[config.mk]
export PLATFORM = asap7
export DESIGN_NAME = key_conditioner
export DESIGN_NICKNAME = d
export VERILOG_FILES = /design/src/rtl/key_pkg.sv /design/src/rtl/key_sync.sv /design/src/rtl/key_conditioner.sv
export SDC_FILE = /design/constraint.sdc
export NUM_CORES = 1
export LEC_CHECK = 0
export BUFFER_PORTS_ARGS = -buffer_cell BUFx3_ASAP7_75t_R
export CORE_MARGIN = 3
export CORE_UTILIZATION = 45
export CORNER = BC
export DETAILED_ROUTE_END_ITERATION = 8
export GPL_TIMING_DRIVEN = 1
export SYNTH_ARGS = -nofsm -noshare
export SYNTH_HDL_FRONTEND = slang
export SYNTH_SLANG_ARGS = --single-unit
[constraint.sdc]
# times in ps, capacitances in fF
create_clock -name clk -period 340 [get_ports clk]
set_clock_uncertainty 15 [all_clocks]
set_input_delay 51 -clock clk [delete_from_list [all_inputs] [get_ports clk]]
set_output_delay 51 -clock clk [all_outputs]
set_load 0.5 [all_outputs]
[src/rtl/key_pkg.sv]
// Shared types and helpers for the push-button conditioner.
// Holds the FSM state enum and the ms-to-cycles conversion.
package key_pkg;

  typedef enum logic [1:0] {
    IDLE,
    DB_PRESS,
    HELD,
    DB_RELEASE
  } key_state_t;

  function automatic int ms2cyc(input int clkrate, input int ms);
    return clkrate / 1000 * ms;
  endfunction

endpackage

[src/rtl/key_sync.sv]
// Two-flop synchroniser for an asynchronous pad input.
// Ports: clk, rst (sync, active-high), d (async in), q (synchronised out).
module key_sync #(
  parameter logic RST_VAL = 1'b1
) (
  input  logic clk,
  input  logic rst,
  input  logic d,
  output logic q
);

  logic s1_q, s1_d;
  logic s2_q, s2_d;

  always_comb begin
    s1_d = d;
    s2_d = s1_q;
  end

  always_ff @(posedge clk) begin
    if (rst) begin
      s1_q <= RST_VAL;
      s2_q <= RST_VAL;
    end else begin
      s1_q <= s1_d;
      s2_q <= s2_d;
    end
  end

  assign q = s2_q;

endmodule

[src/rtl/key_conditioner.sv]
// Push-button conditioner: sync, debounce, long-press and auto-repeat.
// Ports: clk, rst, key_raw (active-low pad) in; key_clean, held, press,
// release_evt, longpress, repeat_evt out (all registered).
module key_conditioner
  import key_pkg::*;
#(
  parameter int CLKRATE  = 25000000,
  parameter int DBMSEC   = 20,
  parameter int LONGMSEC = 1000,
  parameter int RPTMSEC  = 200
) (
  input  logic clk,
  input  logic rst,
  input  logic key_raw,
  output logic key_clean,
  output logic held,
  output logic press,
  output logic release_evt,
  output logic longpress,
  output logic repeat_evt
);

  localparam int DBMAX   = ms2cyc(CLKRATE, DBMSEC);
  localparam int LONGMAX = ms2cyc(CLKRATE, LONGMSEC);
  localparam int RPTMAX  = ms2cyc(CLKRATE, RPTMSEC);

  generate
    if (DBMAX < 1 || LONGMAX < 1 || RPTMAX < 1) begin : g_bad_cfg
      $error("key_conditioner: derived cycle counts must be >= 1");
    end
  endgenerate

  localparam int DBW = $clog2(DBMAX + 1);
  localparam int HW  = $clog2(LONGMAX + 1);
  localparam int RW  = $clog2(RPTMAX + 1);

  localparam logic [DBW-1:0] DB_LAST   = DBW'(DBMAX - 1);
  localparam logic [HW-1:0]  LONG_LAST = HW'(LONGMAX - 1);
  // holdcnt parks at LONGMAX to mark the repeat phase
  localparam logic [HW-1:0]  LONG_SAT  = HW'(LONGMAX);
  localparam logic [RW-1:0]  RPT_LAST  = RW'(RPTMAX - 1);

  logic sync2;
  logic pr_s;

  key_sync #(.RST_VAL(1'b1)) u_sync (
    .clk (clk),
    .rst (rst),
    .d   (key_raw),
    .q   (sync2)
  );

  assign pr_s = ~sync2;

  key_state_t     state_q, state_d;
  logic [DBW-1:0] dbcnt_q, dbcnt_d;
  logic [HW-1:0]  holdcnt_q, holdcnt_d;
  logic [RW-1:0]  rptcnt_q, rptcnt_d;
  logic           key_clean_q, key_clean_d;
  logic           held_q, held_d;
  logic           press_q, press_d;
  logic           rel_q, rel_d;
  logic           long_q, long_d;
  logic           rpt_q, rpt_d;
  logic           hold_run;

  always_comb begin
    state_d   = state_q;
    dbcnt_d   = dbcnt_q;
    holdcnt_d = holdcnt_q;
    rptcnt_d  = rptcnt_q;
    press_d   = 1'b0;
    rel_d     = 1'b0;
    long_d    = 1'b0;
    rpt_d     = 1'b0;
    hold_run  = 1'b0;

    unique case (state_q)
      IDLE: begin
        if (pr_s) begin
          state_d = DB_PRESS;
          dbcnt_d = DBW'(1);
        end
      end
      DB_PRESS: begin
        if (!pr_s) begin
          state_d = IDLE;
          dbcnt_d = '0;
        end else if (dbcnt_q >= DB_LAST) begin
          state_d   = HELD;
          press_d   = 1'b1;
          dbcnt_d   = '0;
          holdcnt_d = '0;
          rptcnt_d  = '0;
        end else begin
          dbcnt_d = dbcnt_q + 1'b1;
        end
      end
      HELD: begin
        hold_run = 1'b1;
        if (!pr_s) begin
          state_d = DB_RELEASE;
          dbcnt_d = DBW'(1);
        end
      end
      DB_RELEASE: begin
        if (pr_s) begin
          state_d  = HELD;
          dbcnt_d  = '0;
          hold_run = 1'b1;
        end else if (dbcnt_q >= DB_LAST) begin
          // committing release suppresses hold events this cycle
          state_d   = IDLE;
          rel_d     = 1'b1;
          dbcnt_d   = '0;
          holdcnt_d = '0;
          rptcnt_d  = '0;
        end else begin
          dbcnt_d  = dbcnt_q + 1'b1;
          hold_run = 1'b1;
        end
      end
      default: begin
        state_d = IDLE;
        dbcnt_d = '0;
      end
    endcase

    if (hold_run) begin
      if (holdcnt_q == LONG_LAST) begin
        holdcnt_d = LONG_SAT;
        long_d    = 1'b1;
        rptcnt_d  = '0;
      end else if (holdcnt_q == LONG_SAT) begin
        if (rptcnt_q == RPT_LAST) begin
          rpt_d    = 1'b1;
          rptcnt_d = '0;
        end else begin
          rptcnt_d = rptcnt_q + 1'b1;
        end
      end else begin
        holdcnt_d = holdcnt_q + 1'b1;
      end
    end

    held_d      = (state_d == HELD) || (state_d == DB_RELEASE);
    key_clean_d = ~held_d;
  end

  always_ff @(posedge clk) begin
    if (rst) begin
      state_q     <= IDLE;
      dbcnt_q     <= '0;
      holdcnt_q   <= '0;
      rptcnt_q    <= '0;
      key_clean_q <= 1'b1;
      held_q      <= 1'b0;
      press_q     <= 1'b0;
      rel_q       <= 1'b0;
      long_q      <= 1'b0;
      rpt_q       <= 1'b0;
    end else begin
      state_q     <= state_d;
      dbcnt_q     <= dbcnt_d;
      holdcnt_q   <= holdcnt_d;
      rptcnt_q    <= rptcnt_d;
      key_clean_q <= key_clean_d;
      held_q      <= held_d;
      press_q     <= press_d;
      rel_q       <= rel_d;
      long_q      <= long_d;
      rpt_q       <= rpt_d;
    end
  end

  assign key_clean   = key_clean_q;
  assign held        = held_q;
  assign press       = press_q;
  assign release_evt = rel_q;
  assign longpress   = long_q;
  assign repeat_evt  = rpt_q;

endmodule

* Word-level counts from Yosys, hierarchy flattened
Index checks and enable logic that the tools add are counted.
** Storage, ports and cells
- Register bits :: 77
- Output and inout bits :: 6
- Logic and storage cells :: 73
** Operators by class
- $add $sub $neg :: 3
- $lt $le $gt $ge :: 1
- Equality and inequality tests :: 10
- Multiplexer cells :: 34
- Bitwise logic cells :: 6
- Reductions and logical operators :: 7
** Operators with widths (count)
- 2-to-1 mux 23 bit :: 7
- 2-to-1 mux 25 bit :: 6
- 2-to-1 mux 19 bit :: 5
- one-hot mux 19 bit (4 select lines) :: 1
- equality test 25 bit (second input constant) :: 2
- one-hot mux 25 bit (2 select lines) :: 1
- one-hot mux 23 bit (2 select lines) :: 1
- adder 25 x 1 -> 25 bit (second input constant) :: 1
- adder 23 x 1 -> 23 bit (second input constant) :: 1
- equality test 23 bit (second input constant) :: 1
- adder 19 x 1 -> 19 bit (second input constant) :: 1
- >= comparator 19 bit (second input constant) :: 1
- 2-to-1 mux 2 bit :: 6
- equality test 2 bit (second input constant) :: 4
- one-hot mux 2 bit (4 select lines) :: 1
- inverter 1 bit :: 6
- OR reduction 3 bit :: 2
- 2-to-1 mux 1 bit :: 5
- OR reduction 4 bit :: 1
- equality test 2 x 1 -> 1 bit (second input constant) :: 1
- logical NOT 2 bit :: 1
- inequality test 2 x 1 -> 1 bit (second input constant) :: 1
- inequality test 2 bit (second input constant) :: 1
- one-hot mux 1 bit (2 select lines) :: 1
- 3 further kinds :: 3

* Logic depth before layout (Yosys ltp)
Gate-level depths: netlist (run 1).
- Depth after elaboration :: 7
- Depth in mapped cells :: 9

* Modules after synthesis
Synthesis (run 1) repeated with hierarchy kept, for this count alone.
** Unflattened totals
- Cell total of the unflattened synthesis :: 556
- Area, all modules :: 68.818 um^2
** By module, submodules not included
- key_conditioner :: instances 1, cells an instance 550, area each 67.972 um^2, sequential area each 21.578 um^2
- key_sync :: instances 1, cells an instance 6, area each 0.846 um^2, sequential area each 0.583 um^2

* Least setup slack after synthesis (run 1)
Ideal clock, no wire load.
- Path kind :: register to register
- From :: reg dbcnt_q[3]
- To :: reg holdcnt_q[19]
- Data arrival time :: 257.1 ps
- Required time :: 309.8 ps
- Path slack :: 52.7 ps
- Cell stages (with the launch flop) :: 10
- Path buffers :: 3
- Clock period less this slack :: 287.3 ps
- Cells stage by stage :: DFFHQNx1 OR5x1 BUFx3 OR5x1 OA22x2 OA211x2 BUFx6f BUFx12f NAND3x1 AND3x2
** On the way
- Word-level cells in the longest chain between the ends :: 7
** RTL lines
- start, declared :: RTL line key_conditioner.sv:56 : logic [DBW-1:0] dbcnt_q, dbcnt_d;
- start signal, assigned :: RTL line key_conditioner.sv:164 : dbcnt_q <= dbcnt_d;
- >= comparator 19 bit (*) :: RTL line key_conditioner.sv:89, key_conditioner.sv:111
- 2-to-1 mux 25 bit :: RTL line key_conditioner.sv:89, key_conditioner.sv:111
- 2-to-1 mux 25 bit (on tied branches) :: RTL line key_conditioner.sv:107, key_conditioner.sv:86
- one-hot mux 25 bit (2 select lines) :: RTL line key_conditioner.sv:78 : unique case (state_q)
- 2-to-1 mux 25 bit :: RTL line key_conditioner.sv:134 : end else if (holdcnt_q == LONG_SAT) begin
- 2-to-1 mux 25 bit :: RTL line key_conditioner.sv:130 : if (holdcnt_q == LONG_LAST) begin
- 2-to-1 mux 25 bit (*) :: RTL line key_conditioner.sv:129 : if (hold_run) begin
- end signal, assigned :: RTL line key_conditioner.sv:165 : holdcnt_q <= holdcnt_d;
- end, declared :: RTL line key_conditioner.sv:57 : logic [HW-1:0] holdcnt_q, holdcnt_d;
Mark *: on every way between the ends. The rest lies on a longest branch, timed or not.
A chain may end at the register's enable or synchronous reset.

* Worst setup path after layout (run 1)
- From :: reg dbcnt_q[3]
- To :: reg rptcnt_q[11]
** On the way
- Word-level cells in the longest chain between the ends :: 7
** RTL lines
- >= comparator 19 bit (*) :: RTL line key_conditioner.sv:89, key_conditioner.sv:111
- 2-to-1 mux 23 bit :: RTL line key_conditioner.sv:89, key_conditioner.sv:111
- 2-to-1 mux 23 bit (on tied branches) :: RTL line key_conditioner.sv:107, key_conditioner.sv:86
- one-hot mux 23 bit (2 select lines) :: RTL line key_conditioner.sv:78
- 2-to-1 mux 23 bit :: RTL line key_conditioner.sv:134
- 2-to-1 mux 23 bit :: RTL line key_conditioner.sv:130
- 2-to-1 mux 23 bit (*) :: RTL line key_conditioner.sv:129
- end signal, assigned :: RTL line key_conditioner.sv:166 : rptcnt_q <= rptcnt_d;
- end, declared :: RTL line key_conditioner.sv:58 : logic [RW-1:0] rptcnt_q, rptcnt_d;
Marked as above.

==> results_dict.tcl, run 1 <==
set metrics [dict create \
    die_area_sq_um 329 \
    clkPwrFrac_pct 42.7 \
    multi_input_area_sq_um 38.0 \
    busiest_layer "M2" \
    r2r-end "rptcnt_q[11]" \
    period_share_pct 88.2 \
    synth.net_count 542 \
    cts-buffers-inserted 9 \
    p_seq_share_pct 54.7 \
    wl_m2_um 559 \
    p_comb_share_pct 2.6 \
    post_cts.repair.setup_buffers 0 \
    hold_viol_final 0 \
    synth_largest_area_cell "DFFHQNx1" \
    clk_pin_slew_worst_paths_ps 18 \
    synth-seq-cells 76 \
    internal_power_w 0.000480 \
    finalCoreUtilization_pct 48.3 \
    fin_ws_ps 40.0 \
    cts_tree "built" \
    cp.required_ps 371 \
    post_drt_wl_per_cell_um 2.03 \
    p_per_area_mw_per_mm2 8880 \
    ctsResizeCount 0 \
    portBuffers 8 \
    place.gp.congestion 0.542 \
    synth_area_sq_um 66.2 \
    ys.flop_type "DFFHQNx1" \
    ys_seq_area_share_pct 33.5 \
    wirelength_um 1270 \
    worst_slew_pin_slew_ps 125 \
    grtUsagem3_pct 9.11 \
    synthArstFlopShare_pct 0 \
    initial_core_util_pct 46.1 \
    yosysTopAreaCellShare_pct 33.5 \
    grt_pass1_wl_um 2080 \
    status "complete, no violations" \
    yosys-top-cells-count "DFFHQNx1, INVx1, OR3x1" \
    cts_max_level 3 \
    path_max_fanout 27 \
    grt_max_degree 28 \
    p_sw_share_pct 22.2 \
    dp_slack_ps 39.7 \
    synth_cells 539 \
    register_area_sq_um 22.2 \
    r2r-start "dbcnt_q[3]" \
    slew_headroom_pct 60.9 \
    hold_class "in -> reg" \
    gr-usage-all-layers_pct 4.79 \
    cts_root_buf "BUFx4" \
    io_pins 9 \
    drc 0 \
    synth_area_leaders "DFFHQNx1, OA21x2, OR3x1" \
    cts_sinks 76 \
    arrival_ps 331 \
    drv_cap 0 \
    n_antenna_cell 0 \
    startpoint_type "flip-flop" \
    drtIter0Drc 57 \
    fmax_ghz 3.33 \
    reg2regPathDepth 7 \
    fill_cells 745 \
    endpoint_kind "flip-flop" \
    ys.warnings.count 1 \
    setup-tns-final_ps 0 \
    final-setup-viol-count 0 \
    ff2ff_setup_slack_ps 40 \
    finalCriticalPeriod_ps 300 \
    die_y_um 18.1 \
    cts_buffer_depth 2 \
    p_switching_w 0.000137 \
    vias 4775 \
    postLayoutCellArea_sq_um 69.4 \
    rows 44 \
    use_m4_pct 1.27 \
    clkLatencyLatePin_ps 48 \
    dieWidth_um 18.1 \
    crit_path_end "rptcnt_q[11]" \
    m4_length_um 79 \
    grt_overflow 0 \
    p_leak_nw 42.2 \
    yosysUniqueCellTypes 38 \
    ant_nets 0 \
    area_delta_synth_final_pct 4.82 \
    drt-pass1-iter-count 2 \
    irDropWorstVdd_v 0.00262 \
    first_global_vias 4316 \
    drive_gt1_share_pct 23.7 \
    placed_cells 610 \
    route.m3.wl_um 612 \
    hold_buffers 1 \
    rsz0062_at_grt "false" \
    core_sq_um 144 \
    nNetsFinal 537 \
    finalNonFillerCells 627 \
    syn_area_per_cell_sq_um 0.123 \
    worstSetupPathType "reg -> reg" \
    maxSlewViolCount 0 \
    grt_use_m2_pct 11.4 \
    crit_start "dbcnt_q[3]" \
    synth_most_common_cell "DFFHQNx1" \
    dp_hpwl_um 884 \
    viasPerCell 7.62 \
    placed_cell_area_sq_um 67.3 \
]
==> flip-flops by register name (all words and copies together), names as in the netlist <==
register and count:
state_q 2, u_sync.q 1, u_sync.s1_q 1, key_clean 1
release_evt 1, press 1, holdcnt_q 25, repeat_evt 1
dbcnt_q 19, rptcnt_q 23, longpress 1
==> cell usage in the layout (no fill, tap or decap), types with 20 or more instances in the layout <==
master | synthesis | final
DFFHQNx1 | 76 | 76
INVx1 | 70 | 70
OR3x1 | 36 | 36
AND3x1 | 35 | 35
OA21x2 | 34 | 34
AO21x1 | 24 | 24
OR4x1 | 23 | 23
OA211x2 | 22 | 22
NAND2x1 | 22 | 22
AOI21x1 | 22 | 22
NOR2x1 | 20 | 20
==> worst min-delay path by stage <==
stage	endpoint	startpoint	cells past startpoint
after floorplan	u_sync.q	u_sync.s1_q	1
after global placement	u_sync.q	u_sync.s1_q	1
after detailed placement	u_sync.q	u_sync.s1_q	1
after CTS	u_sync.s1_q	key_raw	3
after global routing	u_sync.s1_q	key_raw	3
final	u_sync.s1_q	key_raw	3
==> routing by layer <==
metal  vias up  part of all wire (%)
M7           -                     0
M6           0                     0
M5           0                   1.8
M4          20                   6.2
M3         196                    48
M2        2625                    44
M1        1934                     -
==> layout make-up <==
| class | instances | area share [%] |
|---|---|---|
| clock buffer | 14 | 2.67 |
| clock inverter | 2 | 0.210 |
| inverter | 70 | 4.41 |
| multi-input combinational | 359 | 54.8 |
| sequential | 76 | 31.9 |
| tap | 88 | 3.70 |
| timing repair buffer | 18 | 2.25 |
==> worst max-delay path, cell delays in order, from the launching register on <==
cell	delay (ps)
DFFHQNx1	51
OR5x1	39
OR5x1	43
OAI22x1	32
BUFx3	27
NAND2x2	26
OA211x2	44
OA21x2	17
==> stage by stage <==
stage          power [W]  hold WS [ps]
6_report        0.000616          11.5
5_1_grt         0.000630          8.59
4_1_cts         0.000620          9.71
3_5_place_dp    0.000366          15.8
3_3_place_gp    0.000366          15.7
2_1_floorplan   0.000363          15.4
==> cells by family (layout without fill, tap and decap cells) <==
logic type      Yosys count  in the layout  synth area share (%)
compound gates          147            147                  26.1
xor+xnor                  2              2                 0.485
buf+inv                 104            104                  9.05
flops                    76             76                  33.5
simple gates            210            210                  30.8
==> power by group through the flow <==
stage / Combinational (W) / Sequential [W] / Clock (W)
floorplan: 0.0000138 / 0.000350 / 0
global placement: 0.0000156 / 0.000350 / 0
detailed placement: 0.0000156 / 0.000350 / 0
CTS: 0.0000159 / 0.000337 / 0.000267
global route: 0.0000166 / 0.000337 / 0.000276
finish: 0.0000157 / 0.000337 / 0.000263
Note: power is estimated with default switching activity, not from simulation.
==> run 2, diff against run 1 <==
--- a/config.mk
+++ b/config.mk
@@ -5,6 +5,7 @@
 export SDC_FILE = /design/constraint.sdc
 export NUM_CORES = 1
 export LEC_CHECK = 0
+export ABC_AREA = 1
 export BUFFER_PORTS_ARGS = -buffer_cell BUFx3_ASAP7_75t_R
 export CORE_MARGIN = 3
 export CORE_UTILIZATION = 45
==> constraint.sdc (replaced) <==
# times in ps, capacitances in fF
create_clock -name clk -period 260 [get_ports clk]
set_clock_uncertainty 15 [all_clocks]
set_input_delay 39 -clock clk [delete_from_list [all_inputs] [get_ports clk]]
set_output_delay 39 -clock clk [all_outputs]
set_load 0.5 [all_outputs]
==> run 2 against run 1 <==
Net effect:
- worst hold slack improved by 0.96 ps
- total power rose by 22%
- fmax rose by 20%
- highest routed layer unchanged
==> results_dict.tcl, run 2 <==
set metrics [dict create \
    status "complete, no violations" \
    cts_tree "built" \
    synth_cells 701 \
    synthArstFlopShare_pct 0 \
    viasPerCell 6.82 \
    syn_area_per_cell_sq_um 0.117 \
    finalCriticalPeriod_ps 250 \
    synth_area_leaders "DFFHQNx1, NAND2x1, NOR2x1" \
    n_antenna_cell 0 \
    die_area_sq_um 381 \
    io_pins 9 \
    synth_most_common_cell "NAND2x1" \
    endpoint_kind "flip-flop" \
    final_cell_mix "NAND2x1, NOR2x1, INVx1" \
    top_layer "M5" \
    p_leak_nw 58.7 \
    core_sq_um 179 \
    cts-buffers-inserted 9 \
    final_common_cell "NAND2x1" \
    cp.required_ps 280 \
    clk_pin_slew_worst_paths_ps 18 \
    irDropWorstVdd_v 0.00259 \
    placed_cell_area_sq_um 87.8 \
    yosys-top-cells-count "NAND2x1, NOR2x1, INVx1" \
    slew_headroom_pct 62.4 \
    hold_viol_final 0 \
    drv_cap 0 \
    yosysTopAreaCellShare_pct 26.9 \
    largest_register_ffs 25 \
    period_share_pct 96.1 \
    hold_slack_ps 12.5 \
    startpoint_type "flip-flop" \
    synth.net_count 704 \
    setup-tns-final_ps 0 \
    drt-pass1-iter-count 5 \
    drc 0 \
    vias 5781 \
    placed_cells 824 \
    place.gp.congestion 0.529 \
    synth_largest_area_cell "DFFHQNx1" \
    area_delta_synth_final_pct 9.42 \
    reg_top3 "holdcnt_q: 25 flops, rptcnt_q: 23 flops, dbcnt_q: 19 flops" \
    hold_class "in -> reg" \
    dieWidth_um 19.5 \
    path_max_fanout 24 \
    ys.warnings.count 1 \
    synth-seq-cells 76 \
    postLayoutCellArea_sq_um 90.1 \
    cts_root_buf "BUFx4" \
    initial_core_util_pct 46.1 \
    cts_max_level 3 \
    worstSetupPathType "reg -> reg" \
    final-setup-viol-count 0 \
    top_register "holdcnt_q" \
    rows 49 \
    ant_nets 0 \
    wl_m2_um 691 \
    gr-usage-all-layers_pct 5.12 \
    synth_area_sq_um 82.3 \
    wirelength_um 1610 \
    ys.flop_type "DFFHQNx1" \
    maxSlewViolCount 0 \
    drive_gt1_share_pct 23.1 \
    yosysUniqueCellTypes 34 \
    route.m3.wl_um 794 \
    drtIter0Drc 79 \
    arrival_ps 270 \
    worst_slew_pin_slew_ps 120 \
    rsz0062_at_grt "false" \
    nNetsFinal 748 \
    grt_pass1_wl_um 2630 \
    first_global_vias 5454 \
    post_drt_wl_per_cell_um 1.90 \
    m4_length_um 102 \
    grt_max_degree 34 \
    cts_sinks 76 \
    p_per_area_mw_per_mm2 8360 \
    clkLatencyLatePin_ps 49 \
    fmax_ghz 4.00 \
    finalNonFillerCells 848 \
    portBuffers 8 \
    cts_buffer_depth 2 \
    dp_hpwl_um 1190 \
    die_y_um 19.5 \
    ys_seq_area_share_pct 26.9 \
    grt_overflow 0 \
]
## run 2: kinds of logic after synthesis
group	after synthesis	synth area share, %
AOI/OAI and AO/OA	141	20.1
and+or+nand+nor	351	42.1
DFF	76	26.9
xor gates and xnor gates	14	2.73
buffers and inverters	119	8.17
## run 2: worst paths after layout
kind / cells past startpoint / endpoint / startpoint / slack [ps]
worst min register to register: 1 / u_sync.q / u_sync.s1_q / 16
worst min-delay path: 4 / u_sync.s1_q / key_raw / 12
worst max register to register: 11 / rptcnt_q[4] / dbcnt_q[0] / 10
worst max-delay path: 11 / rptcnt_q[4] / dbcnt_q[0] / 10
## run 2: per-layer routing
layer | vias up | track usage (%)
M7 | - | 0
M6 | 0 | 0
M5 | 0 | 1.12
M4 | 24 | 0.959
M3 | 202 | 10.4
M2 | 3184 | 12.2
M1 | 2371 | -
## run 2: repair_timing
action / 4_1_cts / 5_1_grt
endpoints found under the setup margin: 0 / 8
gates resized for setup: 0 / 2
hold buffers: 3 / 0
setup buffers: 0 / 5
hold endpoints to repair: 3 / 0
## run 2: cell type report
| cell class | instances | area, sq um |
|---|---|---|
| fillers | 974 | 88.5 |
| multi-input cells | 506 | 53.4 |
| flip-flops and latches | 76 | 22.2 |
| repair buffers | 65 | 6.11 |
| inverters | 87 | 3.98 |
| well taps | 98 | 2.86 |
| clock buffers | 15 | 1.44 |
| clock inverters | 1 | 0.0729 |
## run 2: metrics by stage
stage / total power (W) / utilization, % / setup slack [ps]
finish: 0.000753 / 50.4 / 10.2
floorplan: 0.000481 / - / 9.07
global route: 0.000768 / 50.4 / 0.918
detailed placement: 0.000486 / 49.2 / 1.82
global placement: 0.000486 / 49.2 / 5.90
CTS: 0.000755 / 50.1 / 3.02
## run 2: power breakdown
part           total [W]  internal (W)  switching [W]  leakage [nW]
clock network   0.000283      0.000123       0.000160          1.08
registers       0.000441      0.000439     0.00000120          12.5
logic          0.0000293    0.00000888      0.0000204          45.2
total           0.000753      0.000571       0.000182          58.7
## run 2: critical path, cell delays in order, from the launching register on
cell and delay [ps]:
DFFHQNx1 46, BUFx6f 18, NOR2x2 12, NAND2x1 14, NOR2x1 12, NAND2x1 11, NOR2x1 13, OAI21x1 21
BUFx6f 24, AND2x2 21, AOI21x1 7, AOI211x1 12
==> run 3, diff against run 2 <==
--- a/config.mk
+++ b/config.mk
@@ -12,6 +12,7 @@
 export CORNER = BC
 export DETAILED_ROUTE_END_ITERATION = 8
 export GPL_TIMING_DRIVEN = 1
+export PLACE_DENSITY = 0.71
 export SYNTH_ARGS = -nofsm -noshare
 export SYNTH_HDL_FRONTEND = slang
 export SYNTH_SLANG_ARGS = --single-unit
==> run 3 against run 2 <==
Net effect:
- first-iteration DRC count up 18%
- clock power grew 2%
- non-clock buffer count is 5 lower
- wire length decreased by 2.6%
- via count down 0.52%
- die area unchanged
- worst setup slack lost 1.3 ps
- sequential share of layout area grew 0.13 points
- core utilization is 0.20 points lower
- global-route usage shrank 0.11 points
- final area is 0.40% lower
- fmax shrank 0.50%
- critical endpoint is now holdcnt_q[18]
- largest cell class unchanged
==> results_dict.tcl, run 3 (synthesized netlist as in run 2, its figures left out) <==
set metrics [dict create \
    core_sq_um 179 \
    rows 49 \
    setup-tns-final_ps 0 \
    dieWidth_um 19.5 \
    path_cells "NOR3x1, NAND2x1, NOR2x1, NAND2x2, AOI21x1, AOI21x1, NAND2x1, OA21x2, NOR2x1" \
    cts_root_buf "BUFx4" \
    slew_headroom_pct 77.5 \
    r2r-end "holdcnt_q[18]" \
    largest_register_ffs 25 \
    drt-pass1-iter-count 4 \
    viasPerCell 6.83 \
    maxSlewViolCount 0 \
    final-setup-viol-count 0 \
    place.gp.congestion 0.553 \
    cts_buffer_depth 2 \
    finalCriticalPeriod_ps 251 \
    slowest_delay_ps 51 \
    nNetsFinal 743 \
    post_drt_wl_per_cell_um 1.87 \
    io_pins 9 \
    vias 5751 \
    drv_cap 0 \
    drc 0 \
    p_leak_nw 58.0 \
    cts_max_level 3 \
    rsz0062_at_grt "false" \
    dp_hpwl_um 1200 \
    min_to "holdcnt_q[1]" \
    first_global_vias 5471 \
    area_delta_synth_final_pct 8.98 \
    top_register "holdcnt_q" \
    drive_gt1_share_pct 22.7 \
    hold_class "in -> reg" \
    finalCoreUtilization_pct 50.2 \
    wirelength_um 1570 \
    gr-usage-all-layers_pct 5.01 \
    worstSetupPathType "reg -> reg" \
    cts_tree "built" \
    cts-buffers-inserted 9 \
    hold_slack_ps 9.62 \
    reg2regPathDepth 9 \
    drtIter0Drc 93 \
    crit_slowest_cell "DFFHQNx2" \
    holdPathStages 3 \
    startpoint_type "flip-flop" \
    worst_slew_pin_slew_ps 72.0 \
    portBuffers 8 \
    r2r-start "dbcnt_q[2]" \
    p_per_area_mw_per_mm2 8470 \
    fmax_ghz 3.98 \
    ff2ff_setup_slack_ps 9 \
    die_area_sq_um 381 \
    period_share_pct 96.6 \
    final_common_cell "NAND2x1" \
    status "complete, no violations" \
    hold_viol_final 0 \
    initial_core_util_pct 46.1 \
    irDropWorstVdd_v 0.00265 \
    grt_pass1_wl_um 2590 \
    n_antenna_cell 0 \
    final_cell_mix "NAND2x1, NOR2x1, INVx1" \
    ant_nets 0 \
    grt_max_degree 26 \
    clkLatencyLatePin_ps 49 \
    reg_top3 "holdcnt_q: 25 flops, rptcnt_q: 23 flops, dbcnt_q: 19 flops" \
    endpoint_kind "flip-flop" \
    cts_sinks 76 \
    arrival_ps 276 \
    fill_cells 875 \
    path_max_fanout 9 \
    grt_overflow 0 \
    clk_pin_slew_worst_paths_ps 18 \
    min-delay-start "rst" \
    die_y_um 19.5 \
    cp.required_ps 285 \
]
==> run 3: cell count changes in the layout (fill, tap and decap cells not counted), sizes merged <==
cell and delta:
BUF -6
==> run 3: worst max-delay path by stage <==
stage               endpoint  slack (ps)  cells past startpoint   startpoint
3_3_place_gp     rptcnt_q[0]           9                     10  dbcnt_q[16]
6_report       holdcnt_q[18]           9                      9   dbcnt_q[2]
5_1_grt        holdcnt_q[24]         0.7                     11   dbcnt_q[1]
4_1_cts          rptcnt_q[0]           7                     10   dbcnt_q[2]
3_5_place_dp   holdcnt_q[18]           5                      9   dbcnt_q[2]
2_1_floorplan     repeat_evt           9                     10  dbcnt_q[14]
==> run 3: layout make-up <==
type / count / area (sq um) / area share (%)
inverter: 87 / 3.98 / 4.44
tap: 98 / 2.86 / 3.19
timing repair buffer: 60 / 5.67 / 6.32
sequential: 76 / 22.2 / 24.8
clock buffer: 14 / 1.49 / 1.66
multi-input combinational: 506 / 53.4 / 59.6
clock inverter: 1 / 0.0729 / 0.0813
==> run 3: per-stage QoR <==
| step | area, sq um | power, W | cells | setup WS [ps] |
|---|---|---|---|---|
| 2_1_floorplan | 82.3 | 0.000481 | 701 | 9.07 |
| 3_3_place_gp | 87.8 | 0.000486 | 823 | 8.62 |
| 3_5_place_dp | 87.8 | 0.000486 | 823 | 4.58 |
| 4_1_cts | 89.6 | 0.000763 | 841 | 7.07 |
| 5_1_grt | 89.7 | 0.000778 | 842 | 0.696 |
| 6_report | 89.7 | 0.000760 | 842 | 8.93 |
==> run 3: worst max-delay path: cells and delay by family (launching register included) <==
kind | cells | cell delay (ps)
AO/OA/AOI/OAI | 3 | 68
flip-flops | 1 | 51
AND/OR/NAND/NOR | 6 | 106
==> run 3: metal layers <==
metal	global-route usage, %	up-vias	wire [um]
M1	-	2360	-
M2	11.3	3125	631
M3	10.5	238	796
M4	0.757	28	109
M5	1.49	0	34
M6	0	0	0
M7	0	-	0
==> run 3: timing repair <==
item / in CTS / in global routing
gates resized for setup: 0 / 4
setup buffers: 0 / 2
endpoints found under the hold margin: 11 / 0
hold buffers: 3 / 0
endpoints found under the setup margin: 0 / 19
==> run 3: report_power, final <==
group | internal, W | switching, W | leakage [nW]
Combinational | 0.00000919 | 0.0000203 | 44.3
Sequential | 0.000440 | 0.00000145 | 12.6
Clock | 0.000134 | 0.000155 | 1.18
Total | 0.000583 | 0.000177 | 58.0
